[src/rtl/fcvt_arbiter.sv]
// fcvt_arbiter: round-robin front end for a shared, fixed-latency float/int
// converter. Two requesters issue ftoi/itof operations; the arbiter registers
// the winning operand/opcode toward the converter, carries {live, id, tag}
// alongside it for LAT edges, and captures cvt_y into the originating
// requester's result registers as a one-cycle pulse.
//
// Timing for an operation accepted at edge E:
//   after E        : cvt_x/cvt_op hold the operand, operand-side meta is live
//   after E+k      : meta sits in tag stage k-1 (k = 1..LAT)
//   after E+LAT    : cvt_y valid, last tag stage names its owner
//   after E+LAT+1  : resN_valid/resN_data/resN_tag presented for one cycle
module fcvt_arbiter #(
    parameter int LAT  = 1,
    parameter int TAGW = 5
) (
    input  logic            clk,
    input  logic            rstn,

    input  logic            req0_valid,
    output logic            req0_ready,
    input  logic            req0_op,
    input  logic [31:0]     req0_data,
    input  logic [TAGW-1:0] req0_tag,

    input  logic            req1_valid,
    output logic            req1_ready,
    input  logic            req1_op,
    input  logic [31:0]     req1_data,
    input  logic [TAGW-1:0] req1_tag,

    output logic            cvt_valid,
    output logic            cvt_op,
    output logic [31:0]     cvt_x,
    input  logic [31:0]     cvt_y,

    output logic            res0_valid,
    output logic [31:0]     res0_data,
    output logic [TAGW-1:0] res0_tag,

    output logic            res1_valid,
    output logic [31:0]     res1_data,
    output logic [TAGW-1:0] res1_tag,

    output logic            busy
);

    typedef struct packed {
        logic            live;
        logic            id;
        logic [TAGW-1:0] tag;
    } meta_t;

    // last_q holds the id granted most recently; reset to 1 so requester 0
    // wins the first contended cycle.
    logic            last_q, last_d;
    logic            gnt0, gnt1;

    logic            cvt_valid_q, cvt_valid_d;
    logic            cvt_op_q,    cvt_op_d;
    logic [31:0]     cvt_x_q,     cvt_x_d;
    logic            op_id_q,     op_id_d;
    logic [TAGW-1:0] op_tag_q,    op_tag_d;

    meta_t           meta_q [LAT];
    meta_t           meta_in;
    meta_t           meta_out;
    logic            pipe_live;

    logic            res0_valid_q, res0_valid_d;
    logic [31:0]     res0_data_q,  res0_data_d;
    logic [TAGW-1:0] res0_tag_q,   res0_tag_d;
    logic            res1_valid_q, res1_valid_d;
    logic [31:0]     res1_data_q,  res1_data_d;
    logic [TAGW-1:0] res1_tag_q,   res1_tag_d;

    // Round-robin grant; no grant at all while reset is held.
    always_comb begin
        gnt0 = 1'b0;
        gnt1 = 1'b0;
        if (rstn) begin
            if (req0_valid && req1_valid) begin
                gnt0 = last_q;
                gnt1 = ~last_q;
            end else begin
                gnt0 = req0_valid;
                gnt1 = req1_valid;
            end
        end
    end

    // Pointer moves only on an actual grant; operand stage loads the winner.
    always_comb begin
        last_d      = last_q;
        cvt_valid_d = gnt0 | gnt1;
        cvt_op_d    = cvt_op_q;
        cvt_x_d     = cvt_x_q;
        op_id_d     = op_id_q;
        op_tag_d    = op_tag_q;
        if (gnt0) begin
            last_d   = 1'b0;
            cvt_op_d = req0_op;
            cvt_x_d  = req0_data;
            op_id_d  = 1'b0;
            op_tag_d = req0_tag;
        end else if (gnt1) begin
            last_d   = 1'b1;
            cvt_op_d = req1_op;
            cvt_x_d  = req1_data;
            op_id_d  = 1'b1;
            op_tag_d = req1_tag;
        end
    end

    // Arbitration pointer and operand register toward the converter.
    always_ff @(posedge clk or negedge rstn) begin
        if (!rstn) begin
            last_q      <= 1'b1;
            cvt_valid_q <= 1'b0;
            cvt_op_q    <= 1'b0;
            cvt_x_q     <= '0;
            op_id_q     <= 1'b0;
            op_tag_q    <= '0;
        end else begin
            last_q      <= last_d;
            cvt_valid_q <= cvt_valid_d;
            cvt_op_q    <= cvt_op_d;
            cvt_x_q     <= cvt_x_d;
            op_id_q     <= op_id_d;
            op_tag_q    <= op_tag_d;
        end
    end

    assign meta_in  = {cvt_valid_q, op_id_q, op_tag_q};
    assign meta_out = meta_q[LAT-1];

    // Tag pipe: shifts every edge with no stall, so its last stage lines up
    // with the converter output. Reset clears every live bit.
    always_ff @(posedge clk or negedge rstn) begin
        if (!rstn) begin
            for (int i = 0; i < LAT; i++) begin
                meta_q[i] <= '0;
            end
        end else begin
            meta_q[0] <= meta_in;
            for (int i = 1; i < LAT; i++) begin
                meta_q[i] <= meta_q[i-1];
            end
        end
    end

    // Any live operation still travelling through the tag pipe.
    always_comb begin
        pipe_live = 1'b0;
        for (int i = 0; i < LAT; i++) begin
            pipe_live = pipe_live | meta_q[i].live;
        end
    end

    // Result steering: only the owning requester's registers update; the
    // other side keeps its last data/tag.
    always_comb begin
        res0_valid_d = meta_out.live & ~meta_out.id;
        res1_valid_d = meta_out.live &  meta_out.id;
        res0_data_d  = res0_data_q;
        res0_tag_d   = res0_tag_q;
        res1_data_d  = res1_data_q;
        res1_tag_d   = res1_tag_q;
        if (res0_valid_d) begin
            res0_data_d = cvt_y;
            res0_tag_d  = meta_out.tag;
        end
        if (res1_valid_d) begin
            res1_data_d = cvt_y;
            res1_tag_d  = meta_out.tag;
        end
    end

    // Result registers; valid bits fall after one cycle unless refilled.
    always_ff @(posedge clk or negedge rstn) begin
        if (!rstn) begin
            res0_valid_q <= 1'b0;
            res0_data_q  <= '0;
            res0_tag_q   <= '0;
            res1_valid_q <= 1'b0;
            res1_data_q  <= '0;
            res1_tag_q   <= '0;
        end else begin
            res0_valid_q <= res0_valid_d;
            res0_data_q  <= res0_data_d;
            res0_tag_q   <= res0_tag_d;
            res1_valid_q <= res1_valid_d;
            res1_data_q  <= res1_data_d;
            res1_tag_q   <= res1_tag_d;
        end
    end

    assign req0_ready = gnt0;
    assign req1_ready = gnt1;

    assign cvt_valid  = cvt_valid_q;
    assign cvt_op     = cvt_op_q;
    assign cvt_x      = cvt_x_q;

    assign res0_valid = res0_valid_q;
    assign res0_data  = res0_data_q;
    assign res0_tag   = res0_tag_q;
    assign res1_valid = res1_valid_q;
    assign res1_data  = res1_data_q;
    assign res1_tag   = res1_tag_q;

    assign busy = cvt_valid_q | pipe_live | res0_valid_q | res1_valid_q;

endmodule

[config.mk]
export PLATFORM = asap7
export DESIGN_NAME = fcvt_arbiter
export DESIGN_NICKNAME = d
export VERILOG_FILES = /design/src/rtl/fcvt_arbiter.sv
export SDC_FILE = /design/constraint.sdc
export NUM_CORES = 1
export LEC_CHECK = 0
export BUFFER_PORTS_ARGS = -buffer_cell BUFx2_ASAP7_75t_R
export CAP_MARGIN = 20
export CORE_MARGIN = 1
export CORE_UTILIZATION = 47
export CORNER = WC
export DETAILED_ROUTE_END_ITERATION = 8
export PLACE_DENSITY_LB_ADDON = 0.3
export REMOVE_ABC_BUFFERS = 1
export SYNTH_ARGS = -nofsm -noshare
export SYNTH_HDL_FRONTEND = slang
export SYNTH_SLANG_ARGS = --single-unit
[constraint.sdc]
# times in ps, capacitances in fF
create_clock -name clk -period 320 [get_ports clk]
set_input_delay 64 -clock clk [delete_from_list [all_inputs] [get_ports clk]]
set_output_delay 64 -clock clk [all_outputs]
set_load 2 [all_outputs]
[asap7_excerpts/config.mk]
# Excerpt of asap7/config.mk
# The design's config.mk overrides what is set with ?=.
export DONT_USE_CELLS          = *x1p*_ASAP7* *xp*_ASAP7*
export DONT_USE_CELLS          += SDF* ICG*
export MIN_ROUTING_LAYER       ?= M2
export MIN_CLK_ROUTING_LAYER   ?= M4
export MAX_ROUTING_LAYER       ?= M7
[asap7_excerpts/tech.lef]
# Excerpt of asap7/lef/asap7_tech_1x_201209.lef
LAYER M1
  TYPE ROUTING ;
  DIRECTION VERTICAL ;
  PITCH 0.036 ;
  WIDTH 0.018 ;
END M1
LAYER M2
  TYPE ROUTING ;
  DIRECTION HORIZONTAL ;
  WIDTH 0.018 ;
  PITCH 0.045 0.036 ;
END M2
LAYER M3
  TYPE ROUTING ;
  DIRECTION VERTICAL ;
  PITCH 0.036 ;
  WIDTH 0.018 ;
END M3
LAYER M4
  TYPE ROUTING ;
  DIRECTION HORIZONTAL ;
  PITCH 0.048 ;
  WIDTH 0.024 ;
END M4
LAYER M5
  TYPE ROUTING ;
  DIRECTION VERTICAL ;
  PITCH 0.048 ;
  WIDTH 0.024 ;
END M5
LAYER M6
  TYPE ROUTING ;
  DIRECTION HORIZONTAL ;
  PITCH 0.064 ;
  WIDTH 0.032 ;
END M6
LAYER M7
  TYPE ROUTING ;
  DIRECTION VERTICAL ;
  PITCH 0.064 ;
  WIDTH 0.032 ;
  TYPE ROUTING ;
  DIRECTION VERTICAL ;
END M7
# Excerpt of asap7/lef/asap7sc7p5t_28_R_1x_220121a.lef
SITE asap7sc7p5t
  CLASS CORE ;
  SIZE 0.054 BY 0.270 ;
END asap7sc7p5t
[asap7_excerpts/setRC.tcl]
# Excerpt of asap7/setRC.tcl
# kohm/um and fF/um, for estimates until the routed wires are extracted.
set_layer_rc -layer M2 -resistance 4.62311E-02 -capacitance 1.84542E-01
set_layer_rc -layer M3 -resistance 3.63251E-02 -capacitance 1.53955E-01
set_layer_rc -layer M4 -resistance 2.03083E-02 -capacitance 1.89434E-01
set_layer_rc -layer M5 -resistance 1.93005E-02 -capacitance 1.71593E-01
set_layer_rc -layer M6 -resistance 1.18619E-02 -capacitance 1.76146E-01
set_layer_rc -layer M7 -resistance 1.25311E-02 -capacitance 1.47030E-01
set_wire_rc -signal -resistance 3.23151E-02 -capacitance 1.73323E-01
set_wire_rc -clock -resistance 5.13971E-02 -capacitance 1.44549E-01
[asap7_excerpts/cells.lib]
/* Excerpt of the cell library that the flow read, with its values unchanged. Cells: for some kinds
   of gate, the type with the most instances after synthesis (run 1). It also covers part of the
   worst setup path after synthesis (run 1). Some of that path's arcs have their delay table, with
   only the index points near the path's slews and loads. Further tables are examples, with their
   first few index points only. All files have the units and conditions of the first. Everything
   else is left out. */
/* asap7/lib/NLDM/asap7sc7p5t_AO_RVT_SS_nldm_211120.lib.gz */
library (asap7sc7p5t_AO_RVT_SS_nldm_211120) {
  delay_model : table_lookup;
  capacitive_load_unit (1,ff);
  leakage_power_unit : "1pW";
  time_unit : "1ps";
  voltage_unit : "1V";
  nom_temperature : 100;
  nom_voltage : 0.63;
  operating_conditions (PVT_0P63V_100C) {
    process : 1;
    temperature : 100;
    voltage : 0.63;
  }
  power_lut_template (power_template_7x7_x1) {
    variable_1 : input_transition_time;
    variable_2 : total_output_net_capacitance;
  }
  cell (AO21x1_ASAP7_75t_R) {
    area : 0.08748;
    leakage_power () {
      value : 1595.57;
    }
    pin (Y) {
      direction : output;
      function : "(A1 * A2) + (B)";
      internal_power () {
        related_pin : "B";
        when : "(!A1 * !A2)";
        rise_power (power_template_7x7_x1) {
          index_1 ("5, 10, 20");
          index_2 ("0.72, 1.44");
          values ( \
            "0.0825674, 0.085276", \
            "0.0801757, 0.0829891", \
            "0.0757783, 0.0782676" \
          );
        }
      }
    }
    pin (A1) {
      direction : input;
      capacitance : 0.514506;
      rise_capacitance : 0.514506;
      fall_capacitance : 0.50706;
    }
    pin (A2) {
      direction : input;
      capacitance : 0.528252;
      rise_capacitance : 0.528014;
      fall_capacitance : 0.528252;
    }
    pin (B) {
      direction : input;
      capacitance : 0.529141;
      rise_capacitance : 0.525341;
      fall_capacitance : 0.529141;
    }
  }
}
/* asap7/lib/NLDM/asap7sc7p5t_INVBUF_RVT_SS_nldm_220122.lib.gz */
library (asap7sc7p5t_INVBUF_RVT_SS_nldm_211120) {
  lu_table_template (delay_template_7x7_x1) {
    variable_1 : input_net_transition;
    variable_2 : total_output_net_capacitance;
  }
  cell (BUFx2_ASAP7_75t_R) {
    area : 0.0729;
    leakage_power () {
      value : 1885.9;
    }
    pin (Y) {
      direction : output;
      function : "A";
    }
    pin (A) {
      direction : input;
      capacitance : 0.5065;
      rise_capacitance : 0.5065;
      fall_capacitance : 0.506375;
    }
  }
  cell (BUFx6f_ASAP7_75t_R) {
    area : 0.1458;
    pin (Y) {
      direction : output;
      function : "A";
      timing () {
        related_pin : "A";
        timing_sense : positive_unate;
        timing_type : combinational;
        cell_rise (delay_template_7x7_x1) {
          index_1 ("20, 40, 80");
          index_2 ("2.88, 5.76");
          values ( \
            "26.0903, 29.8465", \
            "32.6793, 36.4116", \
            "41.9632, 45.89" \
          );
        }
      }
    }
    pin (A) {
      direction : input;
      capacitance : 1.11924;
      rise_capacitance : 1.11924;
      fall_capacitance : 1.11802;
    }
  }
  cell (INVx1_ASAP7_75t_R) {
    area : 0.04374;
    leakage_power () {
      value : 707.158;
    }
    pin (Y) {
      direction : output;
      function : "!A";
    }
    pin (A) {
      direction : input;
      capacitance : 0.578766;
      rise_capacitance : 0.578766;
      fall_capacitance : 0.578112;
    }
  }
}
/* asap7/lib/NLDM/asap7sc7p5t_OA_RVT_SS_nldm_211120.lib.gz */
library (asap7sc7p5t_OA_RVT_SS_nldm_211120) {
  lu_table_template (delay_template_7x7_x1) {
    variable_1 : input_net_transition;
    variable_2 : total_output_net_capacitance;
  }
  cell (OA211x2_ASAP7_75t_R) {
    area : 0.11664;
    pin (Y) {
      direction : output;
      function : "(A1 * B * C) + (A2 * B * C)";
      timing () {
        related_pin : "A2";
        timing_sense : positive_unate;
        timing_type : combinational;
        cell_rise (delay_template_7x7_x1) {
          index_1 ("10, 20, 40, 80");
          index_2 ("1.44, 2.88");
          values ( \
            "38.6386, 45.1171", \
            "41.541, 48.0157", \
            "47.8231, 54.2805", \
            "58.3375, 64.9339" \
          );
        }
      }
    }
    pin (A1) {
      direction : input;
      capacitance : 0.452518;
      rise_capacitance : 0.450054;
      fall_capacitance : 0.452518;
    }
    pin (A2) {
      direction : input;
      capacitance : 0.481403;
      rise_capacitance : 0.481403;
      fall_capacitance : 0.480953;
    }
    pin (B) {
      direction : input;
      capacitance : 0.364942;
      rise_capacitance : 0.364942;
      fall_capacitance : 0.359935;
    }
    pin (C) {
      direction : input;
      capacitance : 0.375156;
      rise_capacitance : 0.375156;
      fall_capacitance : 0.368269;
    }
  }
}
/* asap7/lib/NLDM/asap7sc7p5t_SEQ_RVT_SS_nldm_220123.lib */
library (asap7sc7p5t_SEQ_RVT_SS_nldm_220123) {
  lu_table_template (delay_template_7x7) {
    variable_1 : input_net_transition;
    variable_2 : total_output_net_capacitance;
  }
  power_lut_template (passive_power_template_7x1) {
    variable_1 : input_transition_time;
  }
  cell (DFFASRHQNx1_ASAP7_75t_R) {
    area : 0.37908;
    leakage_power () {
      value : 4004.39;
    }
    pin (QN) {
      direction : output;
      function : "IQN";
      timing () {
        related_pin : "CLK";
        timing_sense : non_unate;
        timing_type : rising_edge;
        cell_fall (delay_template_7x7) {
          index_1 ("5, 10, 20");
          index_2 ("0.72, 1.44, 2.88, 5.76");
          values ( \
            "80.3453, 89.6984, 103.894, 124.444", \
            "82.1774, 91.5516, 105.75, 126.286", \
            "85.879, 95.2297, 109.433, 129.978" \
          );
        }
      }
    }
    pin (CLK) {
      direction : input;
      capacitance : 0.433982;
      rise_capacitance : 0.433982;
      fall_capacitance : 0.433396;
      internal_power () {
        when : "(!D * !RESETN * !SETN * !QN)";
        rise_power (passive_power_template_7x1) {
          index_1 ("5, 10");
          values ( \
            "0.212268, 0.210696" \
          );
        }
      }
    }
    pin (D) {
      direction : input;
      capacitance : 0.527811;
      rise_capacitance : 0.527811;
      fall_capacitance : 0.521693;
    }
    pin (RESETN) {
      direction : input;
      capacitance : 0.704025;
      rise_capacitance : 0.704025;
      fall_capacitance : 0.701066;
    }
    pin (SETN) {
      direction : input;
      capacitance : 1.02641;
      rise_capacitance : 1.02641;
      fall_capacitance : 1.0259;
    }
    ff (IQN,IQNN) {
      clear : "!SETN";
      clocked_on : "CLK";
      next_state : "!D";
      preset : "!RESETN";
    }
  }
}
/* asap7/lib/NLDM/asap7sc7p5t_SIMPLE_RVT_SS_nldm_211120.lib.gz */
library (asap7sc7p5t_SIMPLE_RVT_SS_nldm_211120) {
  lu_table_template (delay_template_7x7_x1) {
    variable_1 : input_net_transition;
    variable_2 : total_output_net_capacitance;
  }
  cell (AND2x2_ASAP7_75t_R) {
    area : 0.08748;
    pin (Y) {
      direction : output;
      function : "(A * B)";
      timing () {
        related_pin : "A";
        timing_sense : positive_unate;
        timing_type : combinational;
        cell_fall (delay_template_7x7_x1) {
          index_1 ("40, 80");
          index_2 ("1.44, 2.88");
          values ( \
            "42.3114, 47.0452", \
            "54.4402, 59.4088" \
          );
        }
      }
    }
    pin (A) {
      direction : input;
      capacitance : 0.447496;
      rise_capacitance : 0.447496;
      fall_capacitance : 0.437154;
    }
    pin (B) {
      direction : input;
      capacitance : 0.490388;
      rise_capacitance : 0.489888;
      fall_capacitance : 0.490388;
    }
  }
}
Use of the excerpt's cells after synthesis (run 1)
Instances and area: DFFASRHQNx1 (number 124, area of all instances 47.006 um2); INVx1 (number 122, area of all instances 5.336 um2); AO21x1 (number 65, area of all instances 5.686 um2); BUFx2 (number 61, area of all instances 4.447 um2); OA211x2 (number 38, area of all instances 4.432 um2); BUFx6f (number 11, area of all instances 1.604 um2); AND2x2 (number 1, area of all instances 0.087 um2); types not in the excerpt (14) (number 199, area of all instances 17.875 um2); total (number 621, area of all instances 86.474 um2).

Cell delays on the worst setup path before layout (run 1)
No wires, ideal clock.

Path kind: reg-to-reg. Launch clock arrival: 0.0 ps.

Arcs: DFFASRHQNx1 (arc CLK->QN, edges rise->fall, input slew 0.0 ps, fanout 3, output load 1.56 fF, arc delay 89.1 ps, arrival at the output 89.1 ps); AND2x2 (arc A->Y, edges fall->fall, input slew 46.2 ps, fanout 4, output load 2.64 fF, arc delay 48.1 ps, arrival at the output 137.2 ps); BUFx6f (arc A->Y, edges fall->fall, input slew 21.8 ps, fanout 10, output load 6.89 fF, arc delay 33.9 ps, arrival at the output 171.1 ps); OAI21x1 (arc A2->Y, edges fall->rise, input slew 18.9 ps, fanout 8, output load 4.49 fF, arc delay 42.7 ps, arrival at the output 213.8 ps); BUFx6f (arc A->Y, edges rise->rise, input slew 74.6 ps, fanout 10, output load 4.91 fF, arc delay 43.5 ps, arrival at the output 257.3 ps); OA211x2 (arc A2->Y, edges rise->rise, input slew 20.2 ps, fanout 1, output load 1.12 fF, arc delay 40.2 ps, arrival at the output 297.5 ps); BUFx6f (arc A->Y, edges rise->rise, input slew 20.3 ps, fanout 1, output load 0.53 fF, arc delay 23.1 ps, arrival at the output 320.6 ps).

Data arrival time: 320.6 ps. Required time: 287.6 ps. Setup slack: -33.0 ps.

==> results of run 1 <==
## cell families (layout without fill, tap and decap cells)
logic type | Yosys count | in the layout | share of synthesized area
buffers and inverters | 200 | 645 | 0.139
other | 1 | 124 | 0.000506
AOI/OAI and AO/OA | 116 | 116 | 0.134
DFF | 124 | 124 | 0.544
and+or+nand+nor | 180 | 180 | 0.184
## stage by stage
stage               instances  hold slack [ps]  worst slack (ps)
finish                   1287             13.8             -77.7
global route             1287             7.26             -91.3
CTS                      1217           0.0751             -81.8
detailed placement       1024             79.1              8.41
global placement         1024             78.9              12.7
floorplan                 667             21.2              -466
## critical path, delay by kind of cell (launching register included)
family / cells / cell delay [ps]
AND/OR/NAND/NOR: 2 / 60
flip-flops: 1 / 97
buffers and inverters: 2 / 55
## layer usage
metal | vias up | wire, um | GRT usage | share of wire
M5 | 0 | 85 | 0.0339 | 0.036
M7 | - | 0 | 0 | 0
M1 | 2913 | - | - | -
M6 | 0 | 0 | 0 | 0
M4 | 109 | 389 | 0.0642 | 0.16
M2 | 4116 | 735 | 0.242 | 0.31
M3 | 707 | 1170 | 0.220 | 0.49
## worst paths after layout
path / start / to / slack [ps] / cells after the start
setup / recovery: last_q / req0_ready / -78 / 4
hold / removal: cvt_y[1] / res0_data[1] / 14 / 4
setup reg to reg: last_q / cvt_x[17] / -17 / 5
hold reg to reg: op_tag_q[2] / meta_out[2] / 74 / 1
max in group asynchronous: rstn / res0_data[12] / 196 / 3
min in group asynchronous: rstn / res1_data[26] / 30 / 3
## power by group
part / switching, uW / internal [uW]
Combinational: 230 / 286
Clock: 148 / 242
Sequential: 38.3 / 417
Total: 416 / 945
## sequential cells by signal, summed over array words and instances (netlist names), 5 cells and up
register	flops
meta_out	6
res1_data	32
res0_tag	5
res1_tag	5
op_tag_q	5
cvt_x	32
res0_data	32
## cells in the mapped netlist, drive strengths merged, types with 2 or more instances
library cell / instances
BUF: 77
AOI21: 6
OAI21: 2
OR3: 60
NOR2: 35
OA21: 5
NAND2: 45
OA211: 38
INV: 123
AO21: 65
AND3: 38
DFFASRHQN: 124
## area by class of cell
| class | count | area, um^2 |
|---|---|---|
| multi-input combinational | 296 | 27.5 |
| tie | 124 | 5.42 |
| sequential | 124 | 47.0 |
| tap | 98 | 2.86 |
| inverter | 123 | 5.44 |
| clock buffer | 25 | 4.68 |
| timing repair buffer | 490 | 39.2 |
| clock inverter | 7 | 0.598 |
| fill | 826 | 45.9 |
## repair_timing
item,CTS,global route
gates cloned,0,3
hold endpoints to repair,81,10
setup buffers,89,58
pin swaps,3,0
hold buffers,72,10
gates resized for setup,122,11
endpoints found under the setup margin,113,156
==> results.md, run 1 <==
* Initial Util at 0.484
* Dpl hpwl at 1470 um
* Tmin final at 398 ps
* Syn_area_per_cell at 0.139 um^2
* Largest net degree at the start of global routing at 79
* Vias/cell at 6.10
* Vias post-DR at 7,845
* H-tree Lvls at 4
* Async S/R FF share, synth at 1.00
* Drt drc at 0
* Failing checks: setup timing
* Die height at 15.6 um
* Layout Cell Area excl Fill at 133 um^2
* Top_reg_cell synth: DFFASRHQNx1
* CP max-delay cell: DFFASRHQNx1
* Row Count at 49
* Total Neg Setup Slack at -2038 ps
* Clock sink count at 124
* Synthesis-to-finish area growth at 53.5%
* Crit-path most repeated cell: BUFx6f
* Worst-Margin Slew at 229 ps
* Top Ports at 225
* GPL Wtd Cong at 0.575
* Antenna cells at 0
* Worst-Skew Late Latency at 121 ps
* Share of post-route cells with drive strength above 1 at 0.480
* TritonCTS clock tree: done
* Final WS setup at -77.7 ps
* Clock root cell: BUFx4
* CP max stage delay at 97 ps
* Grt total ovfl at 0
* Register bit total from synthesis at 124
* Leak Pwr at 1.36 uW
* Synth unique cells at 21
* Synth top area share at 0.544
* Clk slew on worst S/H paths at 22 ps
* Register area share after synthesis at 0.544
* Startpoint Class: flip-flop
* F_max at 2510 MHz
* Placed Area at 108 um^2
* Total Power at 1360 uW
* Wirelength per Cell at 1.85 um
* Max cap viols at 0
* Antenna viol nets, final at 0
* Most common cell after layout, fill and taps aside: BUFx2
* Final hold vios at 0
* DIE AREA at 242 um^2
* Post-Route Utilization at 0.743
* Crit Path Category: reg2out
* HP Class: in2reg
* Post-Route WL at 2380 um
* Layout net count at 1,288
* Vias in the first global route at 7,089
* Worst vdd ir at 0.00392 V
* Syn Inst Count at 621
* Most frequent cells in the layout: 350 x BUFx2, 124 x DFFASRHQNx1, 124 x TIEHIx1
* Slew HR at 0.285
* Num CTS Buffers at 17
* Status: complete, but fails checks
* Placeable Area at 179 um^2
* Top cells by area, synth: DFFASRHQNx1 54%, AO21x1 6.6%, INVx1 6.2%
* Die W at 15.6 um
* First-pass GRT wire length at 3520 um
* RSZ-0062 raised after global routing: yes
* Top cell type by total area after synthesis: DFFASRHQNx1
* WP data required at 256 ps
* CTS max path bufs at 2
* Final setup violation count at 143
* Initial DRC Count at 203
* Synth warn at 1
* Crit-path max FO at 4
* Drt first pass iters at 4
* Crit share post-route at 1.24
* Total track usage at 0.114
* Pwr dens at 10,300 nW/um^2
* Final slew viol count at 0
* Port Buf Inserts at 224
* Syn Std Cell Area at 86.5 um^2
* Final Skew at 7.61 ps
* Crit. End Element: primary output
* Worst path arrival time at 334 ps
* Crit-path cells: AND2x4 > BUFx6f > NOR2x2 > BUFx6f
No activity file was read; power rests on OpenSTA's default activity.
==> inputs of run 2 (changes only) <==
Settings changed: CORE_ASPECT_RATIO set to 1.5, CORE_UTILIZATION 47 to 48, CTS_BUF_LIST set to BUFx2_ASAP7_75t_R.
==> results.md, run 2 (synthesis results as in run 1) <==
* Wirelength per Cell at 1.77 um (was 1.85 um)
* Share of post-route cells with drive strength above 1 at 0.499 (was 0.480)
* Crit share post-route at 1.29 (was 1.24)
* H-tree Lvls at 4 (unchanged)
* Antenna cells at 0 (unchanged)
* Total track usage at 0.109 (was 0.114)
* Startpoint Class: flip-flop (unchanged)
* Crit Path Category: reg2out (unchanged)
* Final hold vios at 0 (unchanged)
* Vias post-DR at 7,897 (was 7,845)
* Placed Area at 109 um^2 (was 108 um^2)
* Final setup violation count at 154 (was 143)
* Drt drc at 0 (unchanged)
* Row Count at 60 (was 49)
* Final Skew at 13.3 ps (was 7.61 ps)
* CP max-delay cell: DFFASRHQNx1 (unchanged)
* Dpl hpwl at 1430 um (was 1470 um)
* Layout net count at 1,328 (was 1,288)
* Worst-Skew Late Latency at 124 ps (was 121 ps)
* HP Class: in2reg (unchanged)
* Buf/Inv on CP at 2 (unchanged)
* Pwr dens at 8810 nW/um^2 (was 10,300 nW/um^2)
* Vias/cell at 5.86 (was 6.10)
* TritonCTS clock tree: done (unchanged)
* Largest net degree at the start of global routing at 44 (was 79)
* Slew HR at 0.219 (was 0.285)
* Placeable Area at 177 um^2 (was 179 um^2)
* First-pass GRT wire length at 3440 um (was 3520 um)
* Crit. End Element: primary output (unchanged)
* Max cap viols at 0 (unchanged)
* Failing checks: setup timing (unchanged)
* Worst vdd ir at 0.00563 V (was 0.00392 V)
* Total Neg Setup Slack at -3538 ps (was -2038 ps)
* GPL Wtd Cong at 0.548 (was 0.575)
* Tmin final at 411 ps (was 398 ps)
* Leak Pwr at 1.34 uW (was 1.36 uW)
* Initial DRC Count at 121 (was 203)
* CP max stage delay at 107 ps (was 97 ps)
* DP Worst Slack at 5.79 ps (was 8.41 ps)
* Worst path arrival time at 347 ps (was 334 ps)
* Num CTS Buffers at 17 (unchanged)
* Die height at 18.4 um (was 15.6 um)
* Layout Cell Area excl Fill at 134 um^2 (was 133 um^2)
* Area occupied by multi-input gates at 27.6 um^2 (was 27.5 um^2)
* Synthesis-to-finish area growth at 55.2% (was 53.5%)
* Cell family with most CP delay: flip-flops (unchanged)
* Final WS setup at -91.3 ps (was -77.7 ps)
* DIE AREA at 239 um^2 (was 242 um^2)
* Hold_ws at 8.67 ps (was 13.8 ps)
* Worst-Margin Slew at 250 ps (was 229 ps)
* Clk slew on worst S/H paths at 55 ps (was 22 ps)
* Clock sink count at 124 (unchanged)
* CTS max path bufs at 2 (unchanged)
* Top Ports at 225 (unchanged)
* FF/Latch Area at 47.0 um^2 (unchanged)
* Most frequent cells in the layout: 397 x BUFx2, 124 x DFFASRHQNx1, 124 x TIEHIx1 (was 350 x BUFx2, 124 x DFFASRHQNx1, 124 x TIEHIx1)
* Crit-path max FO at 4 (unchanged)
* Crit-path cells: AND2x4 > OAI21x1 > INVx1 > BUFx3 (was AND2x4 > BUFx6f > NOR2x2 > BUFx6f)
* Drt first pass iters at 4 (unchanged)
* F_max at 2430 MHz (was 2510 MHz)
* Status: complete, but fails checks (unchanged)
* Post-Route WL at 2390 um (was 2380 um)
* Die W at 13.0 um (was 15.6 um)
* Most common cell after layout, fill and taps aside: BUFx2 (unchanged)
* Port Buf Inserts at 224 (unchanged)
* Clock root cell: BUFx2 (was BUFx4)
* RSZ-0062 raised after global routing: yes (unchanged)
* WP data required at 256 ps (about the same)
* Final slew viol count at 0 (unchanged)
* FILL cells at 744 (was 826)
* Vias in the first global route at 7,184 (was 7,089)
* Antenna viol nets, final at 0 (unchanged)
* Grt total ovfl at 0 (unchanged)
* Initial Util at 0.489 (was 0.484)
## run 2: cell type report
cell class / instances / share of cell area
Clock buffer: 17 / 0.00924
Clock inverter: 14 / 0.0105
Inverter: 123 / 0.0406
Multi-Input combinational cell: 296 / 0.206
Sequential cell: 124 / 0.350
Tap cell: 120 / 0.0261
Tie cell: 124 / 0.0404
Timing Repair Buffer: 530 / 0.317
## run 2: routing by layer
| metal | GRT usage | vias up | wire, um |
|---|---|---|---|
| M7 | 0 | - | 0 |
| M4 | 0.0452 | 106 | 327 |
| M2 | 0.222 | 4115 | 698 |
| M6 | 0 | 0 | 0 |
| M5 | 0.0348 | 0 | 97 |
| M3 | 0.233 | 684 | 1270 |
| M1 | - | 2992 | - |
## run 2: final timing paths
path / startpoint / to / slack (ps) / depth (start not counted)
worst max-delay path: last_q / req1_ready / -91 / 4
worst min-delay path: req0_valid / cvt_valid / 9 / 4
worst max register to register: last_q / op_tag_q[0] / -32 / 6
worst min register to register: op_tag_q[2] / meta_out[2] / 65 / 1
max in group asynchronous: rstn / last_q / 153 / 3
min in group asynchronous: rstn / res0_tag[1] / 18 / 4
## run 2: power by group
group          leakage, uW  switching, uW  internal [uW]
Sequential           0.302           38.2            413
Clock               0.0352            145           60.1
Combinational         1.00            232            293
Total                 1.34            415            766
## run 2: metrics by stage
stage,instances,power (uW),util
floorplan,667,678,-
global placement,1048,820,0.618
detailed placement,1048,823,0.618
CTS,1269,1130,0.724
global route,1348,1220,0.759
finish,1348,1180,0.759
## run 2: timing repair
| action | in CTS | in global routing |
|---|---|---|
| endpoints found under the hold margin | 99 | 28 |
| endpoints found under the setup margin | 116 | 163 |
| cloned | 0 | 3 |
| hold buffers | 93 | 28 |
| resized for setup | 129 | 18 |
| pin swaps | 3 | 0 |
| setup buffers | 97 | 49 |
## run 2: tightest hold or removal path, delay by kind of cell
family | cells | cell delay, ps
buffers and inverters | 3 | 69
AO/OA/AOI/OAI | 1 | 29
==> inputs of run 3 (changes only) <==
Settings changed: CORE_UTILIZATION 48 to 53.
Clock period 320 ps to 430 ps, I/O delays scaled along.
==> results.md, run 3 (synthesis results as in run 1) <==
* Status: complete, but fails checks (unchanged)
* Failing checks: setup timing (unchanged)
* Row Count at 57 (was 60)
* Final WS setup at -1.66 ps (was -91.3 ps)
* Total track usage at 0.109 (about the same)
* H-tree Lvls at 4 (unchanged)
* Die height at 17.6 um (was 18.4 um)
* Placed Area at 107 um^2 (was 109 um^2)
* Worst-Margin Slew at 244 ps (was 250 ps)
* Synthesis-to-finish area growth at 30.4% (was 55.2%)
* Antenna viol nets, final at 0 (unchanged)
* Clk slew on worst S/H paths at 54 ps (was 55 ps)
* DIE AREA at 219 um^2 (was 239 um^2)
* Placeable Area at 160 um^2 (was 177 um^2)
* Top Ports at 225 (unchanged)
* Power share of the clock group at 0.181 (was 0.174)
* Final hold vios at 0 (unchanged)
* DP Worst Slack at 41.0 ps (was 5.79 ps)
* Layout net count at 1,096 (was 1,328)
* Dpl hpwl at 1410 um (was 1430 um)
* Design internal power at 477 uW (was 766 uW)
* Worst path arrival time at 346 ps (was 347 ps)
* Worst-Skew Late Latency at 120 ps (was 124 ps)
* GPL Wtd Cong at 0.557 (was 0.548)
* Crit-path cells: AND2x4 > OAI21x1 > INVx1 > BUFx3 (unchanged)
* F_max at 2320 MHz
* Combinational share of power at 0.360 (was 0.444)
* Layout Cell Area excl Fill at 113 um^2 (was 134 um^2)
* Largest net degree at the start of global routing at 65 (was 44)
* Final Skew at 12.4 ps (was 13.3 ps)
* Die W at 12.4 um (was 13.0 um)
* Crit share post-route at 1.00
* Total Power at 740 uW (was 1180 uW)
* Final setup violation count at 1 (was 154)
* RSZ-0062 raised after global routing: yes (unchanged)
* Vias in the first global route at 6,316 (was 7,184)
* Post-Route Utilization at 0.707 (was 0.759)
* P_sw at 262 uW (was 415 uW)
* Initial DRC Count at 136 (was 121)
* Clock root cell: BUFx2 (unchanged)
* TritonCTS clock tree: done (unchanged)
* Worst vdd ir at 0.00313 V (was 0.00563 V)
* Max cap viols at 0 (unchanged)
* Antenna cells at 0 (unchanged)
* Pwr dens at 6560 nW/um^2 (was 8810 nW/um^2)
* CTS max path bufs at 2 (unchanged)
* Post-Route WL at 1970 um (was 2390 um)
* Port Buf Inserts at 224 (unchanged)
* Final slew viol count at 0 (unchanged)
* Drt first pass iters at 4 (unchanged)
* Crit Path Category: reg2out (unchanged)
* Crit. End Element: primary output (unchanged)
* Vias post-DR at 6,786 (was 7,897)
* Grt total ovfl at 0 (unchanged)
* Most common cell after layout, fill and taps aside: BUFx2 (unchanged)
* Share of post-route cells with drive strength above 1 at 0.377 (was 0.499)
* WP data required at 344 ps (was 256 ps)
* Num CTS Buffers at 17 (unchanged)
* Crit-path max FO at 4 (unchanged)
* HP Class: in2reg (unchanged)
* CP max-delay cell: DFFASRHQNx1 (unchanged)
* Drt drc at 0 (unchanged)
* Cell family with most CP delay: flip-flops (unchanged)
* Leak Pwr at 0.966 uW (was 1.34 uW)
* Wire length on M3 at 976 um (was 1270 um)
* Initial Util at 0.542 (was 0.489)
* Slew HR at 0.238 (was 0.219)
* Startpoint Class: flip-flop (unchanged)
* Wirelength per Cell at 1.77 um (about the same)
* Clock sink count at 124 (unchanged)
* Switching share of total power at 0.354 (was 0.351)
* Hold_ws at 13.7 ps (was 8.67 ps)
* CP max stage delay at 109 ps (was 107 ps)
* Buf/Inv on CP at 2 (unchanged)
* Most frequent cells in the layout: 306 x BUFx2, 124 x DFFASRHQNx1, 124 x TIEHIx1 (was 397 x BUFx2, 124 x DFFASRHQNx1, 124 x TIEHIx1)
* M2 wire length at 621 um (was 698 um)
* First-pass GRT wire length at 3080 um (was 3440 um)
* Tmin final at 432 ps
* Vias/cell at 6.12 (was 5.86)
* M4 wire len at 281 um (was 327 um)
* Sequential fraction of design power at 0.460 (was 0.382)
-- run 3: changes by cell type in the layout (fill, tap and decap cells not counted), sizes merged --
cell / before / now
BUF: 547 / 317
INV: 136 / 133
CKINVDC: 1 / 0
-- run 3: worst min-delay path, delay by kind of cell --
family	cells	cell delay [ps]
compound gates	1	30
buf+inv	2	50
-- run 3: cell type report --
cell class,count,area (um^2)
Tap cell,114,3.32
Inverter,123,5.42
Multi-Input combinational cell,296,27.5
Timing Repair Buffer,298,22.0
Fill cell,863,46.8
Tie cell,124,5.42
Sequential cell,124,47.0
Clock buffer,19,1.39
Clock inverter,10,0.685
-- run 3: repair_timing --
| item | CTS | global route |
|---|---|---|
| resized for setup | 2 | 1 |
| setup buffers | 4 | 2 |
| hold buffers | 38 | 12 |
| endpoints found under the setup margin | 2 | 3 |
| pin swaps | 1 | 0 |
| gates cloned | 0 | 0 |
| endpoints found under the hold margin | 37 | 12 |
-- run 3: worst paths after layout --
| kind | start | endpoint | slack (ps) | cells after the start |
|---|---|---|---|---|
| max | last_q | req1_ready | -2 | 4 |
| min | cvt_y[20] | res1_data[20] | 14 | 3 |
| max reg2reg | last_q | cvt_x[9] | 37 | 5 |
| min reg2reg | op_tag_q[2] | meta_out[2] | 73 | 1 |
| max in group asynchronous | rstn | res1_data[4] | 160 | 4 |
| min in group asynchronous | rstn | cvt_x[5] | 32 | 3 |
-- run 3: metal layers --
layer  vias up  global-route usage  share of wire
M7           -                   0              0
M6           0                   0              0
M5           0              0.0325          0.044
M4         112              0.0593           0.14
M3         546               0.223           0.50
M2        3602               0.223           0.32
M1        2526                   -              -
-- run 3: metrics by stage --
| stage | TNS, ps | instances |
|---|---|---|
| floorplan | -19660 | 667 |
| global placement | 0 | 1023 |
| detailed placement | 0 | 1023 |
| CTS | -4.85 | 1094 |
| global route | -21.9 | 1108 |
| finish | -1.66 | 1108 |
-- run 3: power by group through the flow --
stage               Sequential [uW]  Clock, uW  Combinational [uW]
finish                          340        134                 266
global route                    343        145                 280
CTS                             340        137                 265
detailed placement              347          0                 258
global placement                346          0                 255
floorplan                       345          0                 160
